<file path="src/rtl/bus_rr_arbiter.sv">
// N-master to 1-slave round-robin arbiter for the req/gnt/data bus.
// Optional grant locking with a bounded hold time before forced rotation.
module bus_rr_arbiter #(
   parameter int NUM_MASTERS = 4,
   parameter int DATA_W      = 8,
   parameter bit LOCK_GRANT  = 1'b1,
   parameter int MAX_HOLD    = 16
) (
   input  logic                          clk,
   input  logic                          rst_n,
   input  logic [NUM_MASTERS-1:0]        m_req,
   input  logic [NUM_MASTERS*DATA_W-1:0] m_data,
   output logic [NUM_MASTERS-1:0]        m_gnt,
   output logic                          s_req,
   input  logic                          s_gnt,
   output logic [DATA_W-1:0]             s_data,
   output logic [$clog2(NUM_MASTERS)-1:0] owner,
   output logic                          busy
);

   localparam int N  = NUM_MASTERS;
   localparam int OW = $clog2(N);
   localparam int HW = (MAX_HOLD > 0) ? $clog2(MAX_HOLD + 1) : 1;
   localparam logic [HW-1:0] HMAX = HW'(MAX_HOLD);
   localparam logic [HW-1:0] HLIM = HW'((MAX_HOLD > 0) ? MAX_HOLD - 1 : 0);

   typedef enum logic {IDLE, GRANT} state_t;

   state_t          state;
   logic [OW-1:0]   ptr;
   logic [HW-1:0]   hcnt;
   logic [N-1:0]    others;
   logic [OW-1:0]   nxt;
   logic [OW-1:0]   pick_idle;
   logic [OW-1:0]   pick_next;
   logic            own_req;
   logic            beat;
   logic            hold_hit;
   logic            rel;

   // first set bit of mask, scanning upward from start with wrap
   function automatic logic [OW-1:0] sel(
      input logic [OW-1:0] start,
      input logic [N-1:0]  mask
   );
      logic [OW-1:0] r;
      int            idx;
      r = start;
      for (int k = N - 1; k >= 0; k--) begin
         idx = (int'(start) + k) % N;
         if (mask[idx]) r = OW'(idx);
      end
      return r;
   endfunction

   function automatic logic [N-1:0] onehot(input logic [OW-1:0] i);
      return N'(1) << i;
   endfunction

   always_comb begin
      own_req   = m_req[owner];
      beat      = (state == GRANT) && own_req && s_gnt;
      others    = m_req & ~onehot(owner);
      nxt       = (int'(owner) == N - 1) ? '0 : owner + 1'b1;
      pick_idle = sel(ptr, m_req);
      pick_next = sel(nxt, others);
      hold_hit  = LOCK_GRANT && (MAX_HOLD > 0) && (hcnt >= HLIM);
      rel       = !own_req ||
                  (beat && (|others) && (!LOCK_GRANT || hold_hit));
   end

   assign busy   = (state == GRANT);
   assign s_req  = busy && own_req;
   assign s_data = s_req ? m_data[int'(owner)*DATA_W +: DATA_W] : '0;

   always_ff @(posedge clk or negedge rst_n) begin
      if (!rst_n) begin
         state <= IDLE;
         m_gnt <= '0;
         owner <= '0;
         ptr   <= '0;
         hcnt  <= '0;
      end else begin
         unique case (state)
            IDLE: begin
               if (|m_req) begin
                  owner <= pick_idle;
                  m_gnt <= onehot(pick_idle);
                  hcnt  <= '0;
                  state <= GRANT;
               end
            end
            GRANT: begin
               if (rel) begin
                  ptr <= nxt;
                  // hand over without an idle cycle when someone waits
                  if (|others) begin
                     owner <= pick_next;
                     m_gnt <= onehot(pick_next);
                     hcnt  <= '0;
                  end else begin
                     m_gnt <= '0;
                     state <= IDLE;
                  end
               end else if (beat && hcnt != HMAX) begin
                  hcnt <= hcnt + 1'b1;
               end
            end
            default: state <= IDLE;
         endcase
      end
   end

endmodule

</file>
<file path="config.mk">
export PLATFORM = asap7
export DESIGN_NAME = bus_rr_arbiter
export DESIGN_NICKNAME = d
export VERILOG_FILES = /design/src/rtl/bus_rr_arbiter.sv
export SDC_FILE = /design/constraint.sdc
export NUM_CORES = 1
export LEC_CHECK = 0
export BUFFER_PORTS_ARGS = -buffer_cell BUFx2_ASAP7_75t_R
export CAP_MARGIN = 20
export CORE_ASPECT_RATIO = 1.4
export CORE_MARGIN = 2.5
export CORE_UTILIZATION = 35
export CORNER = TC
export CTS_CLUSTER_SIZE = 10
export DETAILED_ROUTE_END_ITERATION = 10
export GPL_TIMING_DRIVEN = 0
export PLACE_DENSITY = 0.62
export SLEW_MARGIN = 20
export SYNTH_ARGS = -nofsm -noshare
export SYNTH_HDL_FRONTEND = slang
export SYNTH_SLANG_ARGS = --single-unit
</file>
<file path="constraint.sdc">
# times in ps, capacitances in fF
create_clock -name clk -period 350 [get_ports clk]
set_input_delay 0 -clock clk [delete_from_list [all_inputs] [get_ports clk]]
set_output_delay 0 -clock clk [all_outputs]
set_load 3 [all_outputs]
</file>
# Word-level counts from Yosys, hierarchy flattened
# Cells that the tools add are included.
[totals]
ff_bits = 14
[op_classes]
n_addsub = 8
magnitude_cmp = 10
n_eq_ne = 7
shifts = 4
muxes = 51
bitwise = 9
n_reduce_logical = 19
[op_table]
columns = ["op", "n"]
rows = [
  ["indexed part select 32 x 6 -> 8 bit", 1],
  ["< comparator 3 x 4 -> 1 bit (second input constant)", 6],
  ["2-to-1 mux 2 bit", 12],
  ["2-to-1 mux 5 bit", 4],
  ["binary-select mux 1 bit (select 2 bit)", 9],
  ["2-to-1 mux 1 bit", 18],
  ["2-to-1 mux 4 bit", 3],
  ["OR reduction 2 bit", 6],
  ["<< shifter 1 x 2 -> 4 bit (first input constant)", 3],
  ["one-hot mux 5 bit (2 select lines)", 1],
  ["< comparator 2 x 3 -> 1 bit (second input constant)", 3],
  ["adder 2 bit (second input constant)", 4],
  ["2-to-1 mux 8 bit", 1],
  ["one-hot mux 4 bit (2 select lines)", 1],
  ["OR reduction 4 bit", 2],
  ["adder 2 x 1 -> 2 bit (second input constant)", 3],
  ["AND 1 bit (first input constant)", 6],
  ["AND reduction 3 bit", 2],
  ["adder 5 x 1 -> 5 bit (second input constant)", 1],
  [">= comparator 5 x 4 -> 1 bit (second input constant)", 1],
  ["logical AND 1 bit", 5],
  ["!= test 5 bit (second input constant)", 1],
  ["AND 4 bit", 1],
  ["!= test 2 x 1 -> 1 bit (second input constant)", 2],
  ["11 further kinds", 12],
]

# Logic depth before layout (Yosys ltp)
# Gate-level depths: netlist of run 1.
[depth]
word_depth = 16
ltp_mapped = 8
mapped_depth_nobuf = 6

# Worst setup path after synthesis of run 1
# Ideal clock, no wire load.
[synth_timing]
kind = "register to register"
start = "register hcnt[1]"
end = "register hcnt[4]"
arrival_ps = 263.6
required_time_ps = 331.0
path_slack_ps = 67.4
path_stages_with_launch = 8
n_path_buf = 1
path_cell_list = "DFFASRHQNx1 OR4x2 AOI21x1 OR3x1 AO32x1 BUFx3 AND4x1 AO21x1"
[synth_between]
elab_chain_len = 5
elab_cells_between_ends = 12
classes_between = "1 x add/sub; 1 x order compare; 3 x eq/ne; 3 x mux; 4 x reduce/logical"
[synth_lines]
columns = ["item", "line_no", "rtl"]
rows = [
  ["start: declaration", "31", "logic [HW-1:0] hcnt;"],
  ["start signal: assignment", "106", "hcnt <= hcnt + 1'b1;"],
  [">= comparator 5 x 4 -> 1 bit", "67", "hold_hit = LOCK_GRANT && (MAX_HOLD > 0) && (hcnt >= HLIM);"],
  ["logical AND 1 bit", "69", "(beat && (|others) && (!LOCK_GRANT || hold_hit));"],
  ["logical OR 1 bit", "68", "rel = !own_req ||"],
  ["!= test 3 x 2 -> 1 bit (no line) (tied with other cells)", "n/a", ""],
  ["AND reduction 3 bit (no line) / one-hot mux 5 bit (2 select lines) (equally long branches)", "n/a", ""],
]
# Parallel ways exist; a longest one is shown, timed or not. The select of a mux whose other input is x is not followed.
# A chain may end at the register's enable or synchronous reset.

# Final worst setup path of run 1
[layout_timing]
start = "register owner[1]"
end = "output port s_data[6]"
[layout_between]
elab_chain_len = 4
elab_cells_between_ends = 5
classes_between = "1 x shift; 3 x mux; 1 x reduce/logical"
[layout_lines]
columns = ["item", "line_no", "rtl"]
rows = [
  ["start: declaration", "17", "output logic [$clog2(NUM_MASTERS)-1:0] owner,"],
  ["start signal: assignment", "87", "owner <= pick_idle;"],
  ["start signal: assignment", "98", "owner <= pick_next;"],
  ["branches (longest 3 deep; another with indexed part select 32 x 6 -> 8 bit)", "n/a", ""],
  ["2-to-1 mux 8 bit (*)", "74", "assign s_data = s_req ? m_data[int'(owner)*DATA_W +: DATA_W] : '0;"],
  ["end: declaration", "16", "output logic [DATA_W-1:0] s_data,"],
]
# Every way passes the cells marked *. The select of a mux whose other input is x is not followed.

==> metrics.md, run 1 <==
| Metric | Value |
|---|---|
| Outcome | `finished clean` |
| Final worst-path cycle share | `between 90% and 100%` |
| Rel. slew slack | `between 70% and 80%` |
| Share of the synthesized area in the top cell type | `between 20% and 30%` |
| Row cnt | `34` |
| # resized after CTS | `0` |
| Setup crit start kind | `flip-flop` |
| Syn Inst Count | `194` |
| Post-synthesis sequential area ratio | `23.2%` |
| Setup TNS | `0 ps` |
| Leak pwr | `22.4 nW` |
| Wirelength per Cell | `1.75 um` |
| Port bufs | `51` |
| ANT cells | `0` |
| Clock Latency Late Sink | `42 ps` |
| Crit path kind | `flip-flop to primary output` |
| R2R Setup Slk | `44 ps` |
| Worst Path Arrival | `324 ps` |
| Initial Util | `36.9%` |
| Fillers | `367` |
| I/O Pins | `55` |
| Routability Congestion | `0.516` |
| Least-Margin Pin Slew | `between 80 and 90 ps` |
| CTS tree | `built` |
| DRC viols | `0` |
| Worst VDD drop | `~3.2 mV` |
| Mapped cell area | `22.9 um2` |
| PD cells | `about 18000 mW/mm2` |
| Post-synth top flop | `DFFASRHQNx1` |
| Min-Delay Path Class | `primary input to flip-flop` |
| Critical R2R Capture | `m_gnt[2]` |
| Hold Path End | `owner[1]` |
| Commonest non-fill, non-tap cell in the layout | `BUFx2` |
| Hold Fails Final Rpt | `0` |
| Crit path max fanout | `10` |
| Clock Sinks | `14` |
| Layout Nets | `307` |
| Synth area leader | `DFFASRHQNx1` |
| Routed via count | `1960` |
| Library cells used by synthesis | `31` |
| Max cap viols | `0` |
| First DRT Iteration DRCs | `approximately 40` |
| Reg2Reg Depth | `8` |
| DR vias/cell | `~5.9` |
| Syn. warnings | `1` |
| Largest net degree at the start of global routing | `15` |
| RSZ-0062 raised after global routing | `no` |
| Vias in the first global route | `1869` |
| Chip Height | `approximately 15 um` |
| FMAX | `3090 MHz` |
| # hold bufs at CTS | `5` |
| Slew Limit Fails | `0` |
| Clock tree buffer depth | `2` |
| Die X | `11.8 um` |
| Number of synthesized register bits | `14` |
| Setup-failing EPs final | `0` |
| GRT Overall Usage | `4.10%` |
| TritonRoute pass-1 iters | `4` |
| Overall routed net length | `585 um` |
| Root buffer cell | `BUFx2` |
| Core Region | `approximately 62 um2` |
| Share of layout cells above drive strength 1 | `54.1%` |
| Critical path required time | `350 ps` |
| First-pass GRT wire length | `925 um` |
| Asr flop ratio synth | `100%` |
| Top post-synthesis cells by area | `DFFASRHQNx1 (23%), AO21x1 (12%), AND2x2 (7.3%)` |
| Area of the multi-input gates | `15.0 um2` |
| Syn avg cell area | `0.118 um2` |
| Area growth, synth to finish | `29.9%` |
| Final min period | `approximately 320 ps` |
| Post-CTS Setup Bufs | `0` |
| Most frequent cells in the layout | `BUFx2 (67), AO21x1 (31), AND2x2 (19)` |
| Critical R2R Launch | `owner[1]` |
| Worst hold path startpoint | `m_req[3]` |
| Setup Skew | `3.10 ps` |
| Grt ovf | `0` |
| HPWL after DPL | `between 400 and 500 um` |
| WHS | `roughly 3.5 ps` |
| Crit. End Element | `primary output` |
| DIE AREA | `172 um2` |
| Register Area | `5.31 um2` |
| Hold path depth | `5` |
| Post-route ant nets | `0` |
| H-tree Lvls | `1` |
| Cts bufs inserted | `3` |
| Clock transition at path regs | `25 ps` |
[synthesized netlist by cell type, types with 2 or more instances]
master	instances
AND2x2	19
AND3x1	2
AO21x1	31
AO22x1	2
AO32x1	6
AOI21x1	6
BUFx2	8
BUFx6f	6
DFFASRHQNx1	14
INVx1	13
INVx2	3
NAND2x1	7
NAND2x2	3
NOR2x1	7
OA211x2	11
OA21x2	16
OAI21x1	6
OAI22x1	6
OR2x2	12
OR3x1	4
OR4x2	2
[worst max-delay path, cell delays in order (launching register included)]
cell         delay [ps]
DFFASRHQNx1          63
BUFx6f               25
INVx1                14
BUFx2                33
BUFx2                37
AO21x1               26
OR2x2                21
OA211x2              34
BUFx2                25
[worst max-delay path by stage]
stage / from / end / slack [ps] / depth (start not counted)
after floorplan: hcnt[1] / hcnt[4] / 67 / 7
final: owner[1] / s_data[6] / 26 / 8
after global placement: owner[0] / m_gnt[0] / 50 / 8
after detailed placement: owner[0] / m_gnt[2] / 49 / 8
after CTS: owner[1] / s_data[6] / 25 / 8
after global routing: owner[1] / s_data[6] / 13 / 8
[power by group]
part           switching (mW)  leakage [nW]  internal [mW]
clock network          0.0142         0.205        0.00890
registers              0.0134          2.37         0.0693
logic                   0.212          19.8          0.214
[through the flow]
stage / power, mW / utilization [%] / cells / cell area, um2 / worst slack (ps)
2_1_floorplan: 0.437 / - / 207 / 23.5 / 67.4
3_3_place_gp: 0.512 / 47.1 / 326 / 29.2 / 49.7
3_5_place_dp: 0.513 / 47.1 / 326 / 29.2 / 49.3
4_1_cts: 0.537 / 48.0 / 334 / 29.7 / 25.5
5_1_grt: 0.557 / 48.0 / 334 / 29.7 / 13.1
6_report: 0.531 / 48.0 / 334 / 29.7 / 26.3
[kinds of logic after synthesis]
logic type	after synthesis	synth area share (%)
compound gates	86	40.1
xor+xnor	1	0.701
buf+inv	32	11.1
flops	14	23.2
other cells	1	0.191
simple gates	60	24.6
[sequential cells by signal (all words and copies together) (netlist names)]
signal  cells
ptr         2
owner       2
m_gnt       4
hcnt        5
busy        1
[layer usage]
metal	vias to the layer above	global-route usage, %	wire length (um)
M7	-	0	0
M6	0	0	0
M5	0	2.39	43
M4	23	2.68	73
M3	81	7.63	259
M2	1037	7.56	208
M1	819	-	-
[layout make-up]
type,count,share of cell area (%)
multi-input cells,147,50.4
flip-flops and latches,14,17.8
repair buffers,56,13.7
well taps,68,6.67
plain buffers,16,6.08
inverters,16,2.50
tie cells,14,2.06
clock buffers,3,0.735
No activity file was read; power rests on OpenSTA's default activity.
==> run 2: changes to the inputs <==
--- a/config.mk
+++ b/config.mk
@@ -8,13 +8,13 @@
 export BUFFER_PORTS_ARGS = -buffer_cell BUFx2_ASAP7_75t_R
 export CAP_MARGIN = 20
 export CORE_ASPECT_RATIO = 1.4
-export CORE_MARGIN = 2.5
-export CORE_UTILIZATION = 35
+export CORE_MARGIN = 2
+export CORE_UTILIZATION = 53
 export CORNER = TC
 export CTS_CLUSTER_SIZE = 10
 export DETAILED_ROUTE_END_ITERATION = 10
 export GPL_TIMING_DRIVEN = 0
-export PLACE_DENSITY = 0.62
+export PLACE_DENSITY = 0.85
 export SLEW_MARGIN = 20
 export SYNTH_ARGS = -nofsm -noshare
 export SYNTH_HDL_FRONTEND = slang
==> run 2 against run 1 <==
Total power is 0.32% higher. Combinational power hardly changed. Worst hold slack worse by 0.21 ps. Critical path type unchanged. Routed wire length is 7.2% lower. Utilization is 23 points higher. Global-route usage is 1.9 points higher. Cell count is 3.6% lower. Worst setup slack better by 4.3 ps.
==> metrics.md, run 2 (synthesized netlist as in run 1, its figures left out) <==
| Metric | Value |
|---|---|
| Setup crit start kind | `flip-flop` |
| R2R Setup Slk | `48 ps (+4 ps)` |
| Routed via count | `1998 (+1.9%)` |
| Slew Limit Fails | `0 (unchanged)` |
| H-tree Lvls | `1 (unchanged)` |
| DR vias/cell | `6.20 (+5.7%)` |
| Setup-failing EPs final | `0 (unchanged)` |
| Chip Height | `11.8 um (-19%)` |
| Worst Path Arrival | `319 ps (-4 ps)` |
| Max cap viols | `0 (unchanged)` |
| Routability Congestion | `0.547 (+6.0%)` |
| Setup Skew | `3.12 ps (+0.0212 ps)` |
| Least-Margin Pin Slew | `89.1 ps (-0.120 ps)` |
| RSZ-0062 raised after global routing | `no` |
| CTS tree | `built` |
| Commonest non-fill, non-tap cell in the layout | `BUFx2` |
| Share of layout cells above drive strength 1 | `54.1% (unchanged)` |
| DRC viols | `0 (unchanged)` |
| Layout Nets | `307 (unchanged)` |
| Cts bufs inserted | `3 (unchanged)` |
| Port bufs | `51 (unchanged)` |
| Most frequent cells in the layout | `BUFx2 (67), AO21x1 (31), AND2x2 (19)` |
| Final Non-Filler Cells | `322 (-3.6%)` |
| Critical R2R Launch | `owner[0]` |
| Die X | `9.55 um (-19%)` |
| TritonRoute pass-1 iters | `5 (+1)` |
| Placed instance area | `28.8 um2 (-1.2%)` |
| Worst VDD drop | `8.50 mV (+160%)` |
| FMAX | `3130 MHz (+1.3%)` |
| Outcome | `finished clean` |
| Core Region | `41.2 um2 (-33%)` |
| Top flop regs | `hcnt: 5 flops, m_gnt: 4 flops` |
| HPWL after DPL | `462 um (-6.7%)` |
| Clock Latency Late Sink | `42 ps (about the same)` |
| Clock tree buffer depth | `2 (unchanged)` |
| Root buffer cell | `BUFx2` |
| Post-route ant nets | `0 (unchanged)` |
| # placed instances | `314 (-3.7%)` |
| Area growth, synth to finish | `28.4%` |
| ANT cells | `0 (unchanged)` |
| PD cells | `18100 mW/mm2 (+1.5%)` |
| Crit path max fanout | `10 (unchanged)` |
| Wirelength per Cell | `1.69 um (-3.7%)` |
| Rel. slew slack | `72.2% (about the same)` |
| GRT Overall Usage | `5.98% (+1.9 points)` |
| Critical R2R Capture | `m_gnt[1]` |
| Largest Register | `hcnt` |
| Overall routed net length | `543 um (-7.2%)` |
| Max reg flops | `5 (unchanged)` |
| Crit. End Element | `primary output` |
| First DRT Iteration DRCs | `79 (+93%)` |
| Vias in the first global route | `1929 (+3.2%)` |
| Clock transition at path regs | `24 ps (about the same)` |
| Fillers | `239 (-35%)` |
| Row cnt | `28 (-18%)` |
| I/O Pins | `55 (unchanged)` |
| Clock Sinks | `14 (unchanged)` |
| Grt ovf | `0 (unchanged)` |
| Reg2Reg Depth | `8 (unchanged)` |
| Setup TNS | `0 ps (unchanged)` |
| Initial Util | `55.5% (+19 points)` |
| Critical path required time | `350 ps (about the same)` |
| Hold Fails Final Rpt | `0 (unchanged)` |
| Final instance area | `29.4 um2 (-1.2%)` |
| Post-CTS Setup Bufs | `0 (unchanged)` |
| DIE AREA | `113 um2 (-35%)` |
| Final worst-path cycle share | `91.3% (-1.2 points)` |
| Leak pwr | `22.4 nW (unchanged)` |
| First-pass GRT wire length | `892 um (-3.6%)` |
| Final min period | `319 ps (-4.30 ps)` |
| Crit path kind | `flip-flop to primary output` |
| Largest net degree at the start of global routing | `15 (unchanged)` |
| Min-Delay Path Class | `primary input to asynchronous set/reset pin` |
## run 2: metal layers
layer | GRT usage [%] | wire, um | vias to the layer above
M7 | 0 | 0 | -
M6 | 0 | 0 | 0
M5 | 2.47 | 29 | 0
M4 | 4.44 | 90 | 22
M3 | 12.0 | 263 | 130
M2 | 10.4 | 160 | 1027
M1 | - | - | 819
## run 2: repair_timing
item,4_1_cts,5_1_grt
gates resized for setup,0,0
hold buffers,5,0
endpoints found under the hold margin,15,0
## run 2: worst max-delay path: stages, from the launching register on
cell and delay, ps:
DFFASRHQNx1 61, BUFx6f 24, INVx1 13, BUFx2 32, BUFx2 37, AO21x1 27, OR2x2 21, OA211x2 34
BUFx2 25
## run 2: how the worst max path moves through the flow
stage              from  slack (ps)   endpoint
6_report       owner[1]          31  s_data[6]
2_1_floorplan   hcnt[1]          67    hcnt[4]
3_5_place_dp   owner[0]          53   m_gnt[3]
4_1_cts        owner[1]          32  s_data[6]
5_1_grt        owner[1]          20  s_data[6]
3_3_place_gp   owner[0]          54   m_gnt[0]
## run 2: final cells by class
cell class	count	area (um2)	share of cell area, %
repair buffers	56	4.08	13.9
inverters	16	0.744	2.53
plain buffers	16	1.81	6.15
tie cells	14	0.612	2.08
well taps	56	1.63	5.56
multi-input cells	147	15.0	51.0
flip-flops and latches	14	5.31	18.1
clock buffers	3	0.219	0.744
## run 2: metrics by stage
stage | utilization, % | setup slack [ps] | hold slack, ps | total power, mW
2_1_floorplan | - | 67.4 | -21.2 | 0.437
4_1_cts | 71.3 | 31.7 | 3.08 | 0.535
3_5_place_dp | 69.9 | 52.9 | 7.90 | 0.512
6_report | 71.3 | 30.6 | 3.33 | 0.533
5_1_grt | 71.3 | 19.8 | 3.46 | 0.557
3_3_place_gp | 69.9 | 53.6 | 7.51 | 0.507
## run 2: power by group
group | switching [mW] | internal [mW]
Sequential | 0.0134 | 0.0694
Combinational | 0.213 | 0.214
Clock | 0.0141 | 0.00888
Total | 0.241 | 0.292
==> run 3: changes to the inputs <==
--- a/config.mk
+++ b/config.mk
@@ -7,9 +7,11 @@
 export LEC_CHECK = 0
 export BUFFER_PORTS_ARGS = -buffer_cell BUFx2_ASAP7_75t_R
 export CAP_MARGIN = 20
+export CELL_PAD_IN_SITES_DETAIL_PLACEMENT = 2
+export CELL_PAD_IN_SITES_GLOBAL_PLACEMENT = 2
 export CORE_ASPECT_RATIO = 1.4
 export CORE_MARGIN = 2
-export CORE_UTILIZATION = 53
+export CORE_UTILIZATION = 32
 export CORNER = TC
 export CTS_CLUSTER_SIZE = 10
 export DETAILED_ROUTE_END_ITERATION = 10
==> run 3 against run 2 <==
Worst hold slack improved by 0.39 ps. Combinational power increased by 0.9%. Maximum frequency shrank 1.4%. Cell count rose by 5.0%. Sequential power about the same. Clock-buffer cell count stayed put. Utilization shrank 28 points. Critical path type unchanged.
==> metrics.md, run 3 (synthesized netlist as in run 1, its figures left out) <==
| Metric | Value |
|---|---|
| Leak pwr | `22.4 nW (unchanged)` |
| Part of the power in registers | `15.4% (about the same)` |
| DIE AREA | `156 um2 (+39%)` |
| Max cap viols | `0 (unchanged)` |
| Chip Height | `14.0 um (+19%)` |
| CP max stage cell | `DFFASRHQNx1` |
| CTS tree | `built` |
| PD cells | `18000 mW/mm2 (-0.92%)` |
| Commonest non-fill, non-tap cell in the layout | `BUFx2` |
| First-pass GRT wire length | `1030 um (+16%)` |
| ANT cells | `0 (unchanged)` |
| Layout Nets | `307 (unchanged)` |
| H-tree Lvls | `1 (unchanged)` |
| M3 usage | `10.4% (-1.6 points)` |
| Initial Util | `33.3% (-22 points)` |
| GR Util M4 | `3.97% (-0.47 points)` |
| Rel. slew slack | `71.5% (-0.62 points)` |
| WP depth | `8 (unchanged)` |
| Port bufs | `51 (unchanged)` |
| Core Region | `68.8 um2 (+67%)` |
| Worst path top cell family by delay | `buffers and inverters` |
| FMAX | `3090 MHz (-1.4%)` |
| WP buf/inv | `5 (unchanged)` |
| Setup Skew | `3.20 ps (+0.0882 ps)` |
| Top flop regs | `hcnt: 5 flops, m_gnt: 4 flops` |
| Top Usage Layer GRT | `M3` |
| Area growth, synth to finish | `30.4%` |
| Most frequent cells in the layout | `BUFx2 (67), AO21x1 (31), AND2x2 (19)` |
| Least-Margin Pin Slew | `91.1 ps (+1.99 ps)` |
| Power share of the clock group | `4.3% (about the same)` |
| Min-Delay Path Class | `primary input to asynchronous set/reset pin` |
| Worst Path Arrival | `324 ps (+4 ps)` |
| Switching Power | `0.244 mW (+1.5%)` |
| DR vias/cell | `6.01 (-3.1%)` |
| Crit path kind | `flip-flop to primary output` |
| Net Sw Frac | `45.6% (+0.37 points)` |
| Clock transition at path regs | `24 ps (about the same)` |
| Crit. End Element | `primary output` |
| Worst VDD drop | `2.54 mV (-70%)` |
| Overall routed net length | `661 um (+22%)` |
| DRC viols | `0 (unchanged)` |
| Area of the multi-input gates | `15.0 um2 (unchanged)` |
| M2 track utilization from global routing | `8.70% (-1.7 points)` |
| Routability Congestion | `0.547 (-0.13%)` |
| Final instance area | `29.9 um2 (+1.6%)` |
| Cts bufs inserted | `3 (unchanged)` |
| Wirelength per Cell | `1.96 um (+16%)` |
| GRT Overall Usage | `5.13% (-0.85 points)` |
| Slew Limit Fails | `0 (unchanged)` |
| Setup-failing EPs final | `0 (unchanged)` |
| Vias in the first global route | `2086 (+8.1%)` |
| Largest Register | `hcnt` |
| Die X | `11.1 um (+17%)` |
| Critical R2R Launch | `owner[0]` |
| Setup crit start kind | `flip-flop` |
| Reg2Reg Depth | `8 (unchanged)` |
| Placed instance area | `29.3 um2 (+1.6%)` |
| R2R Setup Slk | `45 ps (-3 ps)` |
| Root buffer cell | `BUFx2` |
| Largest net degree at the start of global routing | `15 (unchanged)` |
| Setup TNS | `0 ps (unchanged)` |
| Logic gate share of total power | `80.3% (about the same)` |
| TritonRoute pass-1 iters | `2 (-3)` |
| Clock tree buffer depth | `2 (unchanged)` |
| CP cell instances | `BUFx6f > INVx1 > BUFx2 > BUFx2 > AO21x1 > OR2x2 > OA211x2 > BUFx2` |
| RSZ-0062 raised after global routing | `no` |
| Critical Path Most Common Cell | `BUFx2` |
| Max reg flops | `5 (unchanged)` |
| Hold Fails Final Rpt | `0 (unchanged)` |
| Critical path required time | `350 ps (about the same)` |
| Post-CTS Setup Bufs | `0 (unchanged)` |
| Worst Setup SP | `owner[1]` |
| Final Core Density | `43.4% (-28 points)` |
| Critical R2R Capture | `m_gnt[3]` |
| Grt ovf | `0 (unchanged)` |
| Outcome | `finished clean` |
| Fin worst setup slack | `26.1 ps (-4.49 ps)` |
| Final min period | `324 ps (+4.49 ps)` |
| Row cnt | `36 (+29%)` |
| First DRT Iteration DRCs | `23 (-71%)` |
| HPWL after DPL | `570 um (+23%)` |
| DP Worst Slack | `48.1 ps (-4.76 ps)` |
| Cell Int Power | `0.292 mW (about the same)` |
| Clock Sinks | `14 (unchanged)` |
| Routed via count | `2032 (+1.7%)` |
| I/O Pins | `55 (unchanged)` |
| Fillers | `509 (+110%)` |
| Register Area | `5.31 um2 (unchanged)` |
| Crit path max fanout | `10 (unchanged)` |
| Clock Latency Late Sink | `42 ps (about the same)` |
| Share of layout cells above drive strength 1 | `54.1% (unchanged)` |
| Design Power | `0.536 mW (+0.65%)` |
| Crit-path max cell delay | `62 ps (about the same)` |
| Final worst-path cycle share | `92.5% (+1.3 points)` |
| Post-route ant nets | `0 (unchanged)` |
run 3: cell counts in the layout (fill, tap and decap cells not counted):
No cell type changed its count.
run 3: power by group through the flow:
| stage | combinational (mW) | clock (mW) | sequential [mW] |
|---|---|---|---|
| final | 0.431 | 0.0230 | 0.0824 |
| after global routing | 0.453 | 0.0252 | 0.0839 |
| after floorplan | 0.355 | 0 | 0.0818 |
| after detailed placement | 0.434 | 0 | 0.0841 |
| after global placement | 0.430 | 0 | 0.0838 |
| after CTS | 0.436 | 0.0238 | 0.0829 |
run 3: worst register-to-register path, delay by kind of cell, from the launching register on:
family / cells / stage delay [ps]
AO/OA/AOI/OAI: 3 / 109
buffers and inverters: 3 / 61
flip-flops: 1 / 61
AND/OR/NAND/NOR: 2 / 60
run 3: layout make-up:
cell class	count	share of cell area, %
Sequential cell	14	17.8
Tap cell	72	7.03
Clock buffer	3	0.732
Multi-Input combinational cell	147	50.2
Buffer	16	6.05
Tie cell	14	2.05
Inverter	16	2.49
Timing Repair Buffer	56	13.7
run 3: worst max-delay path by stage:
stage	slack (ps)	endpoint
finish	26	s_data[6]
global route	13	s_data[6]
CTS	24	s_data[6]
detailed placement	48	m_gnt[3]
global placement	49	m_gnt[3]
floorplan	67	hcnt[4]
run 3: through the flow:
step	std cells	hold WS (ps)
floorplan	207	-21.2
global placement	330	8.39
detailed placement	330	8.70
CTS	338	3.42
global route	338	5.13
finish	338	3.72
run 3: timing repair:
item                                   4_1_cts  5_1_grt
hold buffers                                 5        0
gates resized for setup                      0        0
endpoints found under the hold margin       15        0
run 3: metal layers:
layer | up-vias | routed length (um) | share of wire (%)
M7 | - | 0 | 0
M6 | 0 | 0 | 0
M5 | 0 | 32 | 4.8
M4 | 21 | 101 | 15
M3 | 94 | 316 | 48
M2 | 1098 | 210 | 32
M1 | 819 | - | -
